===== src/rtl/toy_bus_ack_crd_arb.sv =====
// Credit-flowed 2:1 round-robin arbiter for ToyBusAck messages with a registered output stage.
// Optional stall counter enabled by defining TOY_BUS_ACK_CRD_ARB_PERF_EN.
module toy_bus_ack_crd_arb #(
   parameter int CREDIT_MAX = 4,
   parameter int CRD_W      = 4
) (
   input  logic             clk,
   input  logic             rst_n,

   input  logic             in0_vld,
   output logic             in0_rdy,
   input  logic             in0_opcode,
   input  logic [255:0]     in0_data,
   input  logic [31:0]      in0_sideband,
   input  logic [3:0]       in0_src_id,
   input  logic [3:0]       in0_tgt_id,

   input  logic             in1_vld,
   output logic             in1_rdy,
   input  logic             in1_opcode,
   input  logic [255:0]     in1_data,
   input  logic [31:0]      in1_sideband,
   input  logic [3:0]       in1_src_id,
   input  logic [3:0]       in1_tgt_id,

   output logic             out0_vld,
   output logic             out0_opcode,
   output logic [255:0]     out0_data,
   output logic [31:0]      out0_sideband,
   output logic [3:0]       out0_src_id,
   output logic [3:0]       out0_tgt_id,
   input  logic             out0_crd_rtn,

`ifdef TOY_BUS_ACK_CRD_ARB_PERF_EN
   input  logic             stall_clr,
   output logic [15:0]      stall_cnt,
`endif

   output logic [CRD_W-1:0] crd_cnt,
   output logic             crd_err
);

   localparam int PL_W = 1 + 256 + 32 + 4 + 4;
   localparam logic [CRD_W-1:0] CRD_FULL = CRD_W'(CREDIT_MAX);

   logic [1:0]      req_vld;
   logic [1:0]      gnt;
   logic [1:0]      rdy;
   logic [PL_W-1:0] req_pl [2];

   logic            prio_q, prio_d;
   logic [CRD_W-1:0] crd_cnt_q, crd_cnt_d;
   logic            crd_err_q, crd_err_d;
   logic            out_vld_q, out_vld_d;
   logic [PL_W-1:0] out_pl_q, out_pl_d;

   logic            can_send;
   logic            fire;
   logic            win;

   assign req_vld   = {in1_vld, in0_vld};
   assign req_pl[0] = {in0_opcode, in0_data, in0_sideband, in0_src_id, in0_tgt_id};
   assign req_pl[1] = {in1_opcode, in1_data, in1_sideband, in1_src_id, in1_tgt_id};

   assign can_send = (crd_cnt_q != '0);

   // An input wins when it is the sole requester or when it holds priority on a tie.
   assign gnt[0] = req_vld[0] & (~req_vld[1] | ~prio_q);
   assign gnt[1] = req_vld[1] & (~req_vld[0] |  prio_q);

   // rst_n gating keeps rdy low during reset even though the count already reads full.
   genvar gi;
   generate
      for (gi = 0; gi < 2; gi++) begin : g_rdy
         assign rdy[gi] = gnt[gi] & can_send & rst_n;
      end
   endgenerate

   assign in0_rdy = rdy[0];
   assign in1_rdy = rdy[1];

   assign fire = rdy[0] | rdy[1];
   assign win  = rdy[1];

   always_comb begin
      prio_d    = prio_q;
      out_vld_d = fire;
      out_pl_d  = out_pl_q;
      crd_cnt_d = crd_cnt_q;
      crd_err_d = crd_err_q;

      if (fire) begin
         prio_d   = ~win;
         out_pl_d = req_pl[win];
      end

      if (fire && !out0_crd_rtn) begin
         crd_cnt_d = crd_cnt_q - 1'b1;
      end else if (!fire && out0_crd_rtn) begin
         if (crd_cnt_q == CRD_FULL) begin
            crd_err_d = 1'b1;
         end else begin
            crd_cnt_d = crd_cnt_q + 1'b1;
         end
      end
   end

   always_ff @(posedge clk or negedge rst_n) begin
      if (!rst_n) begin
         prio_q    <= 1'b0;
         out_vld_q <= 1'b0;
         out_pl_q  <= '0;
         crd_cnt_q <= CRD_FULL;
         crd_err_q <= 1'b0;
      end else begin
         prio_q    <= prio_d;
         out_vld_q <= out_vld_d;
         out_pl_q  <= out_pl_d;
         crd_cnt_q <= crd_cnt_d;
         crd_err_q <= crd_err_d;
      end
   end

   assign out0_vld      = out_vld_q;
   assign out0_opcode   = out_pl_q[296];
   assign out0_data     = out_pl_q[295:40];
   assign out0_sideband = out_pl_q[39:8];
   assign out0_src_id   = out_pl_q[7:4];
   assign out0_tgt_id   = out_pl_q[3:0];
   assign crd_cnt       = crd_cnt_q;
   assign crd_err       = crd_err_q;

`ifdef TOY_BUS_ACK_CRD_ARB_PERF_EN
   logic [15:0] stall_cnt_q, stall_cnt_d;

   always_comb begin
      stall_cnt_d = stall_cnt_q;
      if (stall_clr) begin
         stall_cnt_d = '0;
      end else if ((|req_vld) && !can_send && (stall_cnt_q != 16'hFFFF)) begin
         stall_cnt_d = stall_cnt_q + 16'd1;
      end
   end

   always_ff @(posedge clk or negedge rst_n) begin
      if (!rst_n) begin
         stall_cnt_q <= '0;
      end else begin
         stall_cnt_q <= stall_cnt_d;
      end
   end

   assign stall_cnt = stall_cnt_q;
`endif

endmodule


===== config.mk =====
export PLATFORM = asap7
export DESIGN_NAME = toy_bus_ack_crd_arb
export DESIGN_NICKNAME = d
export VERILOG_FILES = /design/src/rtl/toy_bus_ack_crd_arb.sv
export SDC_FILE = /design/constraint.sdc
export NUM_CORES = 1
export LEC_CHECK = 0
export BUFFER_PORTS_ARGS = -buffer_cell BUFx2_ASAP7_75t_R
export CAP_MARGIN = 25
export CORE_AREA = 1 1 29.7 29.9
export CORNER = BC
export CTS_BUF_LIST = BUFx2_ASAP7_75t_R BUFx4_ASAP7_75t_R BUFx8_ASAP7_75t_R
export DETAILED_ROUTE_END_ITERATION = 7
export DIE_AREA = 0 0 30.7 30.9
export PLACE_DENSITY = 0.58
export SYNTH_ARGS = -nofsm -noshare
export SYNTH_HDL_FRONTEND = slang
export SYNTH_SLANG_ARGS = --single-unit

===== constraint.sdc =====
# times in ps, capacitances in fF
create_clock -name clk -period 200 [get_ports clk]
set_input_delay 20 -clock clk [delete_from_list [all_inputs] [get_ports clk]]
set_output_delay 20 -clock clk [all_outputs]
set_load 5 [all_outputs]

===== asap7_excerpts/config.mk =====
# Excerpt of asap7/config.mk
# A value set with ?= is a default, which the design's own settings replace.
export DONT_USE_CELLS          = *x1p*_ASAP7* *xp*_ASAP7*
export DONT_USE_CELLS          += SDF* ICG*
export IO_PLACER_H             ?= M4
export IO_PLACER_V             ?= M5
export MIN_ROUTING_LAYER       ?= M2
export MIN_CLK_ROUTING_LAYER   ?= M4
export MAX_ROUTING_LAYER       ?= M7

===== asap7_excerpts/tech.lef =====
# Excerpt of asap7/lef/asap7_tech_1x_201209.lef
LAYER M2
  TYPE ROUTING ;
  DIRECTION HORIZONTAL ;
  WIDTH 0.018 ;
  PITCH 0.045 0.036 ;
END M2
LAYER M3
  TYPE ROUTING ;
  DIRECTION VERTICAL ;
  PITCH 0.036 ;
  WIDTH 0.018 ;
END M3
LAYER M4
  TYPE ROUTING ;
  DIRECTION HORIZONTAL ;
  PITCH 0.048 ;
  WIDTH 0.024 ;
END M4
LAYER M5
  TYPE ROUTING ;
  DIRECTION VERTICAL ;
  PITCH 0.048 ;
  WIDTH 0.024 ;
END M5
LAYER M6
  TYPE ROUTING ;
  DIRECTION HORIZONTAL ;
  PITCH 0.064 ;
  WIDTH 0.032 ;
END M6
LAYER M7
  TYPE ROUTING ;
  DIRECTION VERTICAL ;
  PITCH 0.064 ;
  WIDTH 0.032 ;
  TYPE ROUTING ;
  DIRECTION VERTICAL ;
END M7
# Excerpt of asap7/lef/asap7sc7p5t_28_R_1x_220121a.lef
SITE asap7sc7p5t
  CLASS CORE ;
  SIZE 0.054 BY 0.270 ;
END asap7sc7p5t

===== asap7_excerpts/setRC.tcl =====
# Excerpt of asap7/setRC.tcl
# kohm/um and fF/um, for estimates until the routed wires are extracted.
set_layer_rc -layer M2 -resistance 4.62311E-02 -capacitance 1.84542E-01
set_layer_rc -layer M3 -resistance 3.63251E-02 -capacitance 1.53955E-01
set_layer_rc -layer M4 -resistance 2.03083E-02 -capacitance 1.89434E-01
set_layer_rc -layer M5 -resistance 1.93005E-02 -capacitance 1.71593E-01
set_layer_rc -layer M6 -resistance 1.18619E-02 -capacitance 1.76146E-01
set_layer_rc -layer M7 -resistance 1.25311E-02 -capacitance 1.47030E-01
set_wire_rc -signal -resistance 3.23151E-02 -capacitance 1.73323E-01
set_wire_rc -clock -resistance 5.13971E-02 -capacitance 1.44549E-01

===== asap7_excerpts/cells.lib =====
/* Excerpt of the cell library that the flow read, with its values unchanged. It holds, for a
   selection of cell families, the type with the most instances after synthesis (run 1). Some cells
   of the worst setup path after synthesis (run 1) are included. Delay tables are given for some
   arcs of that path, cut to the rows and columns near its slews and loads. Where several tables fit
   an arc's edges, the slowest sets its delay; tables that set no delay on this path are left out.
   Units and nominal conditions, the same in each file, are given once. Other cells, attributes and
   tables are omitted. */
/* asap7/lib/NLDM/asap7sc7p5t_INVBUF_RVT_FF_nldm_220122.lib.gz */
library (asap7sc7p5t_INVBUF_RVT_FF_nldm_211120) {
  delay_model : table_lookup;
  capacitive_load_unit (1,ff);
  leakage_power_unit : "1pW";
  time_unit : "1ps";
  voltage_unit : "1V";
  input_threshold_pct_fall : 50;
  input_threshold_pct_rise : 50;
  nom_temperature : 0;
  nom_voltage : 0.77;
  output_threshold_pct_fall : 50;
  output_threshold_pct_rise : 50;
  slew_lower_threshold_pct_fall : 10;
  slew_lower_threshold_pct_rise : 10;
  slew_upper_threshold_pct_fall : 90;
  slew_upper_threshold_pct_rise : 90;
  operating_conditions (PVT_0P77V_0C) {
    process : 1;
    temperature : 0;
    voltage : 0.77;
  }
  lu_table_template (delay_template_7x7_x1) {
    variable_1 : input_net_transition;
    variable_2 : total_output_net_capacitance;
  }
  cell (INVx1_ASAP7_75t_R) {
    area : 0.04374;
    leakage_power () {
      value : 32.6162;
    }
    pin (Y) {
      direction : output;
      function : "!A";
      timing () {
        related_pin : "A";
        timing_sense : negative_unate;
        timing_type : combinational;
        cell_rise (delay_template_7x7_x1) {
          index_1 ("10, 20, 40");
          index_2 ("0.72, 1.44");
          values ( \
            "6.61307, 8.77241", \
            "8.68634, 11.5546", \
            "11.5826, 15.3862" \
          );
        }
      }
    }
    pin (A) {
      direction : input;
      capacitance : 0.683716;
    }
  }
}
/* asap7/lib/NLDM/asap7sc7p5t_OA_RVT_FF_nldm_211120.lib.gz */
library (asap7sc7p5t_OA_RVT_FF_nldm_211120) {
  cell (OA211x2_ASAP7_75t_R) {
    area : 0.11664;
    leakage_power () {
      value : 109.87;
    }
    pin (Y) {
      direction : output;
      function : "(A1 * B * C) + (A2 * B * C)";
    }
    pin (A1) {
      direction : input;
      capacitance : 0.541166;
    }
    pin (A2) {
      direction : input;
      capacitance : 0.570419;
    }
    pin (B) {
      direction : input;
      capacitance : 0.437017;
    }
    pin (C) {
      direction : input;
      capacitance : 0.447261;
    }
  }
}
/* asap7/lib/NLDM/asap7sc7p5t_SIMPLE_RVT_FF_nldm_211120.lib.gz */
library (asap7sc7p5t_SIMPLE_RVT_FF_nldm_250407) {
  lu_table_template (delay_template_7x7) {
    variable_1 : input_net_transition;
    variable_2 : total_output_net_capacitance;
  }
  cell (AND4x2_ASAP7_75t_R) {
    area : 0.11664;
    pin (Y) {
      direction : output;
      function : "(A * B * C * D)";
      timing () {
        related_pin : "B";
        timing_sense : positive_unate;
        timing_type : combinational;
        cell_rise (delay_template_7x7) {
          index_1 ("20, 40");
          index_2 ("2.88, 5.76");
          values ( \
            "31.3066, 36.6259", \
            "35.1173, 40.4947" \
          );
        }
      }
    }
    pin (A) {
      direction : input;
      capacitance : 0.656848;
    }
    pin (B) {
      direction : input;
      capacitance : 0.613642;
    }
    pin (C) {
      direction : input;
      capacitance : 0.611367;
    }
    pin (D) {
      direction : input;
      capacitance : 0.629098;
    }
  }
  cell (FAx1_ASAP7_75t_R) {
    area : 0.20412;
    pin (CON) {
      direction : output;
      function : "(!A * !B) + (!A * !CI) + (!B * !CI)";
      timing () {
        related_pin : "CI";
        timing_sense : negative_unate;
        timing_type : combinational;
        when : "(!A * B)";
        cell_rise (delay_template_7x7) {
          index_1 ("5, 10, 20");
          index_2 ("0.72, 1.44, 2.88");
          values ( \
            "13.4748, 17.357, 24.9282", \
            "14.9002, 18.8075, 26.4331", \
            "17.9819, 21.8717, 29.5052" \
          );
        }
      }
    }
    pin (SN) {
      direction : output;
      function : "(A * B * !CI) + (A * !B * CI) + (!A * B * CI) + (!A * !B * !CI)";
    }
    pin (A) {
      direction : input;
      capacitance : 2.04328;
    }
    pin (B) {
      direction : input;
      capacitance : 2.24198;
    }
    pin (CI) {
      direction : input;
      capacitance : 1.65129;
    }
  }
  cell (NAND2x1_ASAP7_75t_R) {
    area : 0.08748;
    cell_leakage_power : 73.0228;
    leakage_power () {
      value : 73.0228;
    }
    pin (Y) {
      direction : output;
      function : "(!A) + (!B)";
    }
    pin (A) {
      direction : input;
      capacitance : 1.07898;
    }
    pin (B) {
      direction : input;
      capacitance : 1.08055;
    }
  }
  cell (OR3x1_ASAP7_75t_R) {
    area : 0.08748;
    cell_leakage_power : 72.8067;
    leakage_power () {
      value : 72.8067;
    }
    pin (Y) {
      direction : output;
      function : "(A) + (B) + (C)";
      timing () {
        related_pin : "B";
        timing_sense : positive_unate;
        timing_type : combinational;
        cell_rise (delay_template_7x7) {
          index_1 ("20, 40");
          index_2 ("0.72, 1.44, 2.88, 5.76");
          values ( \
            "14.0867, 16.209, 20.1569, 27.7995", \
            "16.8454, 18.9615, 22.9153, 30.5989" \
          );
        }
      }
    }
    pin (A) {
      direction : input;
      capacitance : 0.653695;
    }
    pin (B) {
      direction : input;
      capacitance : 0.613187;
    }
    pin (C) {
      direction : input;
      capacitance : 0.646268;
    }
  }
}
/* asap7/lib/NLDM/asap7sc7p5t_SEQ_RVT_FF_nldm_220123.lib */
library (asap7sc7p5t_SEQ_RVT_FF_nldm_220123) {
  cell (DFFASRHQNx1_ASAP7_75t_R) {
    area : 0.37908;
    leakage_power () {
      value : 190.671;
    }
    pin (QN) {
      direction : output;
      function : "IQN";
    }
    pin (CLK) {
      direction : input;
      capacitance : 0.503152;
    }
    pin (D) {
      direction : input;
      capacitance : 0.623429;
    }
    pin (RESETN) {
      direction : input;
      capacitance : 0.802909;
    }
    pin (SETN) {
      direction : input;
      capacitance : 1.16446;
    }
    ff (IQN,IQNN) {
      clear : "!SETN";
      clocked_on : "CLK";
      next_state : "!D";
      preset : "!RESETN";
    }
  }
}

-- After elaboration in Yosys (flattened, before gate mapping)
Index checks and enable logic that the tools add are counted.
- register bits: 304
- word-level logic and storage cells: 39
- add/sub/neg operators: 2
- magnitude comparators: 1
- eq/ne operators: 2
- muxes and demuxes: 6
- bitwise operators: 15
- reduce and logical (&&, ||, !) cells: 8
- operators with widths (cell ; count):
    $mux W297 ; 3
    $mux W4 ; 3
    $and A1 B1 Y1 ; 6
    $not A1 Y1 ; 5
    $add A4 B1 Y4 const B ; 1
    $eq A4 B3 Y1 const B ; 1
    $reduce_bool A4 Y1 ; 1
    $sub A4 B1 Y4 const B ; 1
    $or A1 B1 Y1 ; 3
    $reduce_and A3 Y1 ; 1
    $ge A2 B2 Y1 const B ; 1
    $logic_and A1 B1 Y1 ; 2
    $logic_not A1 Y1 ; 2
    $ne A2 B2 Y1 const B ; 1
    $not A1 Y2 ; 1
    $reduce_and A2 Y1 ; 1
    $reduce_bool A2 Y1 ; 1

-- Depth between registers and ports, before layout
Gate-level depths: netlist (run 1).
- depth after elaboration: 10
- mapped depth: 8

-- Least setup slack after synthesis (run 1)
Ideal clock, no wire load.
- path kind: reg-to-reg
- start point: reg crd_cnt_q[0], in the netlist crd_cnt[0]
- end point: reg crd_cnt_q[1], in the netlist crd_cnt[1]
- arrival: 218.7 ps
- required time: 185.3 ps
- path slack: -33.4 ps
- cell stages (with the launch flop): 9
- clock period less this slack: 233.4 ps
- path through: DFFASRHQNx1 > AND4x2 > BUFx2 > OR3x1 > INVx1 > FAx1 > INVx1 > AND4x1 > AO211x2
- word-level cells in the longest chain between the ends: 8
- RTL lines (what ; RTL line ; text):
    start: declaration ; 52 ; logic [CRD_W-1:0] crd_cnt_q, crd_cnt_d;
    start signal: assignment ; 119 ; crd_cnt_q <= crd_cnt_d;
    $reduce_bool A4 Y1 ; 65 ; assign can_send = (crd_cnt_q != '0);
    $and A1 B1 Y1 (2 in series) ; 75 ; assign rdy[gi] = gnt[gi] & can_send & rst_n;
    $or A1 B1 Y1 ; 82 ; assign fire = rdy[0] | rdy[1];
    $logic_not A1 Y1 ; 99 ; end else if (!fire && out0_crd_rtn) begin
    $logic_and A1 B1 Y1 ; 99 ;
    $reduce_bool A2 Y1 (no line) ; - ;
    $reduce_and A2 Y1 (no line) ; - ;
Several ways; a longest one is shown, not always the timed one. The select of a mux whose other input is x is not followed.
A chain may end at the register's enable or synchronous reset.

-- Worst setup path after layout (run 1)
- start point: reg crd_cnt_q[1], in the netlist crd_cnt[1]
- end point: reg out_pl_q[29]
- word-level cells in the longest chain between the ends: 7
- RTL lines (what ; RTL line ; text):
    $reduce_bool A4 Y1 (*) ; 65 ;
    $and A1 B1 Y1 (2 in series) ; 75 ;
    $not A1 Y2 (implied by the code) ; 94 ; out_pl_d = req_pl[win];
    $mux W297 (implied by the code) (3 in series) ; 94 ;
    end signal: assignment ; 118 ; out_pl_q <= out_pl_d;
    end: declaration ; 55 ; logic [PL_W-1:0] out_pl_q, out_pl_d;
Mark *: on every way between the ends. The rest lies on a longest branch, timed or not. The select of a mux whose other input is x is not followed.

-- The excerpt's cells in the synthesized netlist (run 1)
- cells by type (cell ; count ; area (µm²)):
    OR3x1 ; 595 ; 52.051
    INVx1 ; 310 ; 13.559
    DFFASRHQNx1 ; 304 ; 115.240
    OA211x2 ; 298 ; 34.759
    NAND2x1 ; 298 ; 26.069
    FAx1 ; 1 ; 0.204
    AND4x2 ; 1 ; 0.117
    types not in the excerpt (20) ; 227 ; 20.558
    total ; 2034 ; 262.557

-- Cell delays on the worst setup path before layout (run 1)
Ideal clock, no wire load.
- path kind: reg-to-reg
- launch clock arrival: 0.0 ps
- arc by arc (cell ; timing arc ; edge in and out ; slew at the input (ps) ; fanout ; load (fF) ; arc delay (ps)):
    DFFASRHQNx1 ; CLK -> QN ; rise -> rise ; 0.0 ; 5 ; 3.66 ; 47.4
    AND4x2 ; B -> Y ; rise -> rise ; 31.9 ; 6 ; 3.47 ; 34.7
    BUFx2 ; A -> Y ; rise -> rise ; 18.6 ; 10 ; 6.02 ; 23.5
    OR3x1 ; B -> Y ; rise -> rise ; 20.9 ; 3 ; 2.38 ; 18.9
    INVx1 ; A -> Y ; rise -> fall ; 16.6 ; 1 ; 1.65 ; 10.0
    FAx1 ; CI -> CON ; fall -> rise ; 12.2 ; 2 ; 1.26 ; 18.5
    FAx1 ; CON -> SN ; rise -> fall ; 37.9 ; 1 ; 0.68 ; 13.3
    INVx1 ; A -> Y ; fall -> rise ; 26.4 ; 2 ; 1.23 ; 11.9
    AND4x1 ; B -> Y ; rise -> rise ; 14.3 ; 1 ; 0.89 ; 22.8
    AO211x2 ; B -> Y ; rise -> rise ; 11.5 ; 1 ; 0.62 ; 17.8
- arrival: 218.7 ps
- required time: 185.3 ps
- path slack: -33.4 ps

==> flow_summary.yaml, run 1 <==
grt:
  grt_max_degree: 88
  grt_overflow: 0
  m4_usage_pct: 5.434
  grtUsageTotal_pct: 12.83
  grt_pass1_wl_mm: 15.48
  top_usage_layer: "M2"
  first_global_vias: 27480
  m2_usage_pct: 27.56
  m3_usage_pct: 24.78
cts:
  cts_root_buf: "BUFx8"
  clock_latency_ps: 64
  cts_tree: "built"
  numCtsBuffers: 40
  cts_buffer_depth: 3
  clkTransAtPathRegs_ps: 13
  cts.sink_count: 304
  ctsHtreeMaxLevel: 2
setup_path:
  crit_end: "out_pl_q[29]"
  startpoint: "crd_cnt[1]"
  cp.arrival_ps: 293
  r2r-end: "out_pl_q[29]"
  worstPathMaxFanout: 12
  timing.reg2reg.setup_slack_ps: -34
  cp.depth: 7
  cp_common_cell: "BUFx6f"
  required_ps: 259
  cp-end-kind: "flop"
  cpLargestDelayFamily: "simple AND/OR/NAND/NOR gates"
  critPathBufInv: 3
  path_cells: "AND4x2 -> OR4x2 -> BUFx6f -> BUFx12f -> BUFx6f -> OR3x1 -> OA211x2"
  crit_type: "reg2reg"
  cpPeakStageDelay_ps: 44
  crit_path_start_kind: "flop"
  worstRegToRegCells: 7
  r2r-start: "crd_cnt[1]"
  cpMaxStageDelayCell: "DFFASRHQNx1"
timing:
  clock_skew_ps: 3.295
  worst_pin_slew_ps: 169.2
  fin_ws_ps: -33.69
  hold_slack_ps: 4.395
  grt_setup_unrepaired: "true"
  setup_viol: 303
  fmax_mhz: 4279
  finalMaxSlewViolations: 0
  period_share_pct: 116.8
  finalHoldViolCount: 0
  period_minus_slack_ps: 233.7
  slew_headroom_pct: 47.14
power_and_ir_drop:
  clkPwrFrac_pct: 17.3
  pwr_density_cell_nw_per_um2: 28610
  ir_worst_vdd_mv: 6.848
  switching_share_pct: 40.35
  p_comb_share_pct: 51.3
  pwr-share-seq_pct: 31.4
  p_leak_nw: 269.1
  internal_power_mw: 7.660
  switching_power_mw: 5.182
cells_and_area:
  areaGrowthSynthToFinish_pct: 70.96
  final_nets: 4775
  final_cell_mix: "BUFx2 (1812), OR3x1 (595), INVx1 (310)"
  final_common_cell: "BUFx2"
  num_antenna_cells: 0
  fin_util_pct: 54.70
  drive_gt1_share_pct: 61.28
synthesis:
  syn_area_per_cell_um2: 0.1291
  synth-seq-cells: 304
  ys.flop_type: "DFFASRHQNx1"
  yosys_warnings: 1
  syn_area_um2: 262.6
  synthCells: 2034
  postSynth.asyncResetShare_pct: 100.0
  synthDistinctLibCells: 27
  seq_area_frac_synth_pct: 43.89
die:
  dieArea_um2: 948.6
  die_h_um: 30.90
  start_util_pct: 31.99
  rows: 106
  boundaryPins: 904
  core-area_um2: 820.7
  die_w_um: 30.70
run_status:
  violations: "negative setup slack"
  status: "complete, but fails checks"
detailed_routing:
  drt-vias-per-instance: 6.792
  ant_nets: 0
  drc: 0
  wire_per_inst_um: 2.448
  drtIter0Drc: 724
  firstDrtPassIters: 4
  vias: 30370
  wirelength_mm: 10.95
placement:
  hpwl_mm: 7.697
  port_buffers: 903
  gp_congestion: 0.6137
flow_run:
  drv_cap: 0
worst_hold_path:
  hold_depth: 4
  hp-class: "in2reg"
## stage by stage
stage	cells	TNS [ps]	setup slack [ps]	area, um2	total power, mW
floorplan	2337	-2306	-24.01	291.4	8.284
global placement	3453	-3341	-23.41	360.5	9.895
detailed placement	3453	-3160	-23.99	360.5	9.931
CTS	4250	-6548	-33.89	427.7	12.56
global route	4471	-8690	-38.87	448.9	13.17
finish	4471	-6988	-33.69	448.9	12.84
## metal layers
metal | routed length (um) | vias to the layer above
M1 | - | 10810
M2 | 3387 | 15990
M3 | 5096 | 2911
M4 | 1662 | 640
M5 | 794 | 8
M6 | 5 | 0
M7 | 0 | -
## Yosys cell counts, types with 2 or more instances
library cell  instances  area share [%]
AND2x2                3            0.10
AND4x1                2           0.078
BUFx6f               13            0.72
OA21x2                3            0.12
INVx2                 2           0.044
OAI21x1               3            0.13
NAND2x1             298             9.9
OR3x1               595              20
OR4x1                 2           0.078
BUFx3                 6            0.20
DFFASRHQNx1         304              44
AO21x1                3            0.10
BUFx12f              11             1.1
AND3x1                2           0.067
INVx1               310             5.2
OA211x2             298              13
BUFx2               168             4.7
XNOR2x2               2            0.12
## worst reg2reg max path, delay by kind of cell (launching register included)
family / cells / stage delay (ps)
buffers and inverters: 3 / 84
AND/OR/NAND/NOR: 3 / 74
AO/OA/AOI/OAI: 1 / 27
flip-flops: 1 / 44
## worst min-delay path by stage
stage                       start       endpoint  slack (ps)
finish               in1_data[66]  out_pl_q[106]           4
global route        in1_data[174]  out_pl_q[214]        -0.7
CTS                 in1_data[143]  out_pl_q[183]         -12
detailed placement          rst_n         prio_q          14
global placement            rst_n         prio_q          14
floorplan                   rst_n     crd_cnt[2]          -6
## registers in the layout, summed over array words and instances (netlist names)
register / cells
out0_vld: 1
out_pl_q: 297
crd_cnt: 4
prio_q: 1
crd_err: 1
## power by group through the flow
| stage | clock [mW] | combinational [mW] | sequential, mW |
|---|---|---|---|
| final | 2.23 | 6.59 | 4.03 |
| after global routing | 2.32 | 6.79 | 4.06 |
| after CTS | 2.23 | 6.30 | 4.02 |
| after detailed placement | 0 | 5.87 | 4.06 |
| after floorplan | 0 | 4.30 | 3.98 |
| after global placement | 0 | 5.85 | 4.05 |
## cell type report
class | instances | area, um2
Fill cell | 3925 | 371.8
Clock buffer | 62 | 10.13
Multi-Input combinational cell | 1218 | 127.6
Inverter | 312 | 13.73
Tap cell | 266 | 7.757
Tie cell | 304 | 13.30
Timing Repair Buffer | 1995 | 160.4
Sequential cell | 304 | 115.2
Clock inverter | 10 | 0.6853
## kinds of logic (layout without fill, tap and decap cells)
group / count (synthesis) / in the layout / share of synthesized area (%)
DFF: 304 / 304 / 43.89
AOI/OAI and AO/OA: 309 / 309 / 13.72
adders and majority gates: 1 / 1 / 0.07774
buffers and inverters: 511 / 2379 / 11.94
other: 1 / 304 / 0.01666
and+or+nand+nor: 906 / 906 / 30.23
xor gates and xnor gates: 2 / 2 / 0.1222
## timing repair
| action | in CTS | in global routing |
|---|---|---|
| hold buffers | 710 | 195 |
| pin swaps | 2 | 136 |
| setup buffers | 6 | 15 |
| setup endpoints to repair | 300 | 304 |
| resized for setup | 63 | 79 |
| hold endpoints to repair | 335 | 188 |
| gates cloned | 9 | 13 |
Power figures use the tool's default switching activity.
==> run 2, diff against run 1 <==
--- a/config.mk
+++ b/config.mk
@@ -13,6 +13,7 @@
 export DETAILED_ROUTE_END_ITERATION = 7
 export DIE_AREA = 0 0 30.7 30.9
 export PLACE_DENSITY = 0.58
+export RECOVER_POWER = 25
 export SYNTH_ARGS = -nofsm -noshare
 export SYNTH_HDL_FRONTEND = slang
 export SYNTH_SLANG_ARGS = --single-unit
==> run 2 against run 1 <==
- the flow still finishes with violations (negative setup slack)
- via count about the same
- clock power about the same
- maximum frequency about the same
- final cell count unchanged
- total power about the same
- global-route usage unchanged
- register-to-register slack about the same
- first-iteration DRC count unchanged
- critical path depth unchanged
- sequential cell count unchanged
- largest cell class unchanged
==> flow_summary.yaml, run 2 (synthesized netlist as in run 1, its figures left out) <==
timing:
  grt_setup_unrepaired: "true"
  slew_headroom_pct: 47.00
  fmax_mhz: 4279
  finalMaxSlewViolations: 0
  period_minus_slack_ps: 233.7
  finalHoldViolCount: 0
  worst_pin_slew_ps: 169.6
  setup_viol: 332
  fin_ws_ps: -33.68
  clock_skew_ps: 3.291
  period_share_pct: 116.8
cells_and_area:
  top_register: "out_pl_q"
  final_cell_mix: "BUFx2 (1816), OR3x1 (595), INVx1 (310)"
  stdcell_count: 4471
  final_nets: 4775
  drive_gt1_share_pct: 61.28
  areaGrowthSynthToFinish_pct: 70.89
  num_antenna_cells: 0
  largest_register_ffs: 297
  n_fill_cell: 3930
  final_common_cell: "BUFx2"
detailed_routing:
  drt-vias-per-instance: 6.792
  firstDrtPassIters: 4
  wl_m3_mm: 5.097
  drc: 0
  wl_m2_mm: 3.387
  wire_per_inst_um: 2.448
  vias: 30370
  routed-wl-m4_mm: 1.662
  ant_nets: 0
  wirelength_mm: 10.95
  drtIter0Drc: 724
die:
  dieArea_um2: 948.6
  die_h_um: 30.90
  boundaryPins: 904
  core-area_um2: 820.7
  die_w_um: 30.70
  start_util_pct: 31.99
  rows: 106
grt:
  grt_overflow: 0
  grtUsageTotal_pct: 12.83
  first_global_vias: 27480
  grt_max_degree: 88
  grt_pass1_wl_mm: 15.48
worst_hold_path:
  hp-class: "in2reg"
cts:
  clock_latency_ps: 64
  cts_tree: "built"
  numCtsBuffers: 40
  clkTransAtPathRegs_ps: 13
  cts_buffer_depth: 3
  cts.sink_count: 304
  cts_root_buf: "BUFx8"
  ctsHtreeMaxLevel: 2
power_and_ir_drop:
  clkPwrFrac_pct: 17.3
  switching_share_pct: 40.35
  pwr_density_cell_nw_per_um2: 28620
  p_comb_share_pct: 51.3
  ir_worst_vdd_mv: 6.849
  switching_power_mw: 5.182
  internal_power_mw: 7.660
  p_leak_nw: 268.9
  power_mw: 12.84
  pwr-share-seq_pct: 31.4
setup_path:
  worstRegToRegCells: 7
  r2r-end: "out_pl_q[29]"
  cp-end-kind: "flop"
  crit_path_start_kind: "flop"
  startpoint: "crd_cnt[1]"
  worstPathMaxFanout: 12
  cpPeakStageDelay_ps: 44
  path_cells: "AND4x2 -> OR4x2 -> BUFx6f -> BUFx12f -> BUFx6f -> OR3x1 -> OA211x2"
  cp_common_cell: "BUFx6f"
  timing.reg2reg.setup_slack_ps: -34
  cp.arrival_ps: 293
  cpMaxStageDelayCell: "DFFASRHQNx1"
  crit_end: "out_pl_q[29]"
  required_ps: 259
  crit_type: "reg2reg"
  r2r-start: "crd_cnt[1]"
placement:
  hpwl_mm: 7.697
  post-place-ws_ps: -23.99
  dp_cells: 3453
  port_buffers: 903
  gp_congestion: 0.6137
flow_run:
  drv_cap: 0
run_status:
  violations: "negative setup slack"
  status: "complete, but fails checks"
## run 2: per-stage QoR
| stage | instance area, um2 | setup TNS [ps] | util (%) | hold slack, ps |
|---|---|---|---|---|
| 3_5_place_dp | 360.5 | -3160 | 43.92 | 14.17 |
| 6_report | 448.7 | -7671 | 54.67 | 4.395 |
| 4_1_cts | 427.7 | -6548 | 52.12 | -12.13 |
| 2_1_floorplan | 291.4 | -2306 | - | -5.792 |
| 5_1_grt | 448.7 | -9816 | 54.67 | -0.6916 |
| 3_3_place_gp | 360.5 | -3341 | 43.92 | 14.35 |
## run 2: worst min-delay path by stage
stage	start	end	slack, ps	cells after the start
2_1_floorplan	rst_n	crd_cnt[2]	-6	0
3_3_place_gp	rst_n	prio_q	14	1
3_5_place_dp	rst_n	prio_q	14	1
4_1_cts	in1_data[143]	out_pl_q[183]	-12	3
5_1_grt	in1_data[174]	out_pl_q[214]	-0.7	4
6_report	in1_data[66]	out_pl_q[106]	4	4
## run 2: what timing repair did
item | in CTS | in global routing
gates cloned | 9 | 13
hold endpoints to repair | 335 | 188
setup endpoints to repair | 300 | 304
resized for setup | 63 | 79
setup buffers | 6 | 15
hold buffers | 710 | 195
pin swaps | 2 | 136
## run 2: metal layers
| metal | up-vias | share of wire (%) | GRT usage (%) |
|---|---|---|---|
| M1 | 10810 | - | - |
| M2 | 16000 | 31 | 27.56 |
| M3 | 2909 | 47 | 24.78 |
| M4 | 640 | 15 | 5.434 |
| M5 | 8 | 7.3 | 5.543 |
| M6 | 0 | 0.046 | 0 |
| M7 | - | 0 | 0 |
## run 2: critical path, delay by kind of cell (launching register included)
kind	cells	cell delay (ps)
simple gates	3	72
compound gates	1	27
buf+inv	3	59
flops	1	44
## run 2: final cells by class
type / instances / area (um2) / area share, %
Clock inverter: 10 / 0.6853 / 0.1527
Tie cell: 304 / 13.30 / 2.964
Clock buffer: 62 / 10.13 / 2.258
Multi-Input combinational cell: 1218 / 127.6 / 28.43
Sequential cell: 304 / 115.2 / 25.68
Inverter: 312 / 13.73 / 3.061
Timing Repair Buffer: 1995 / 160.3 / 35.72
Tap cell: 266 / 7.757 / 1.729
## run 2: power groups by stage
stage                     registers, mW  logic [mW]  clock network, mW
after CTS                          4.02        6.30               2.23
after global placement             4.05        5.85                  0
after global routing               4.07        6.79               2.32
after floorplan                    3.98        4.30                  0
final                              4.03        6.59               2.23
after detailed placement           4.06        5.87                  0
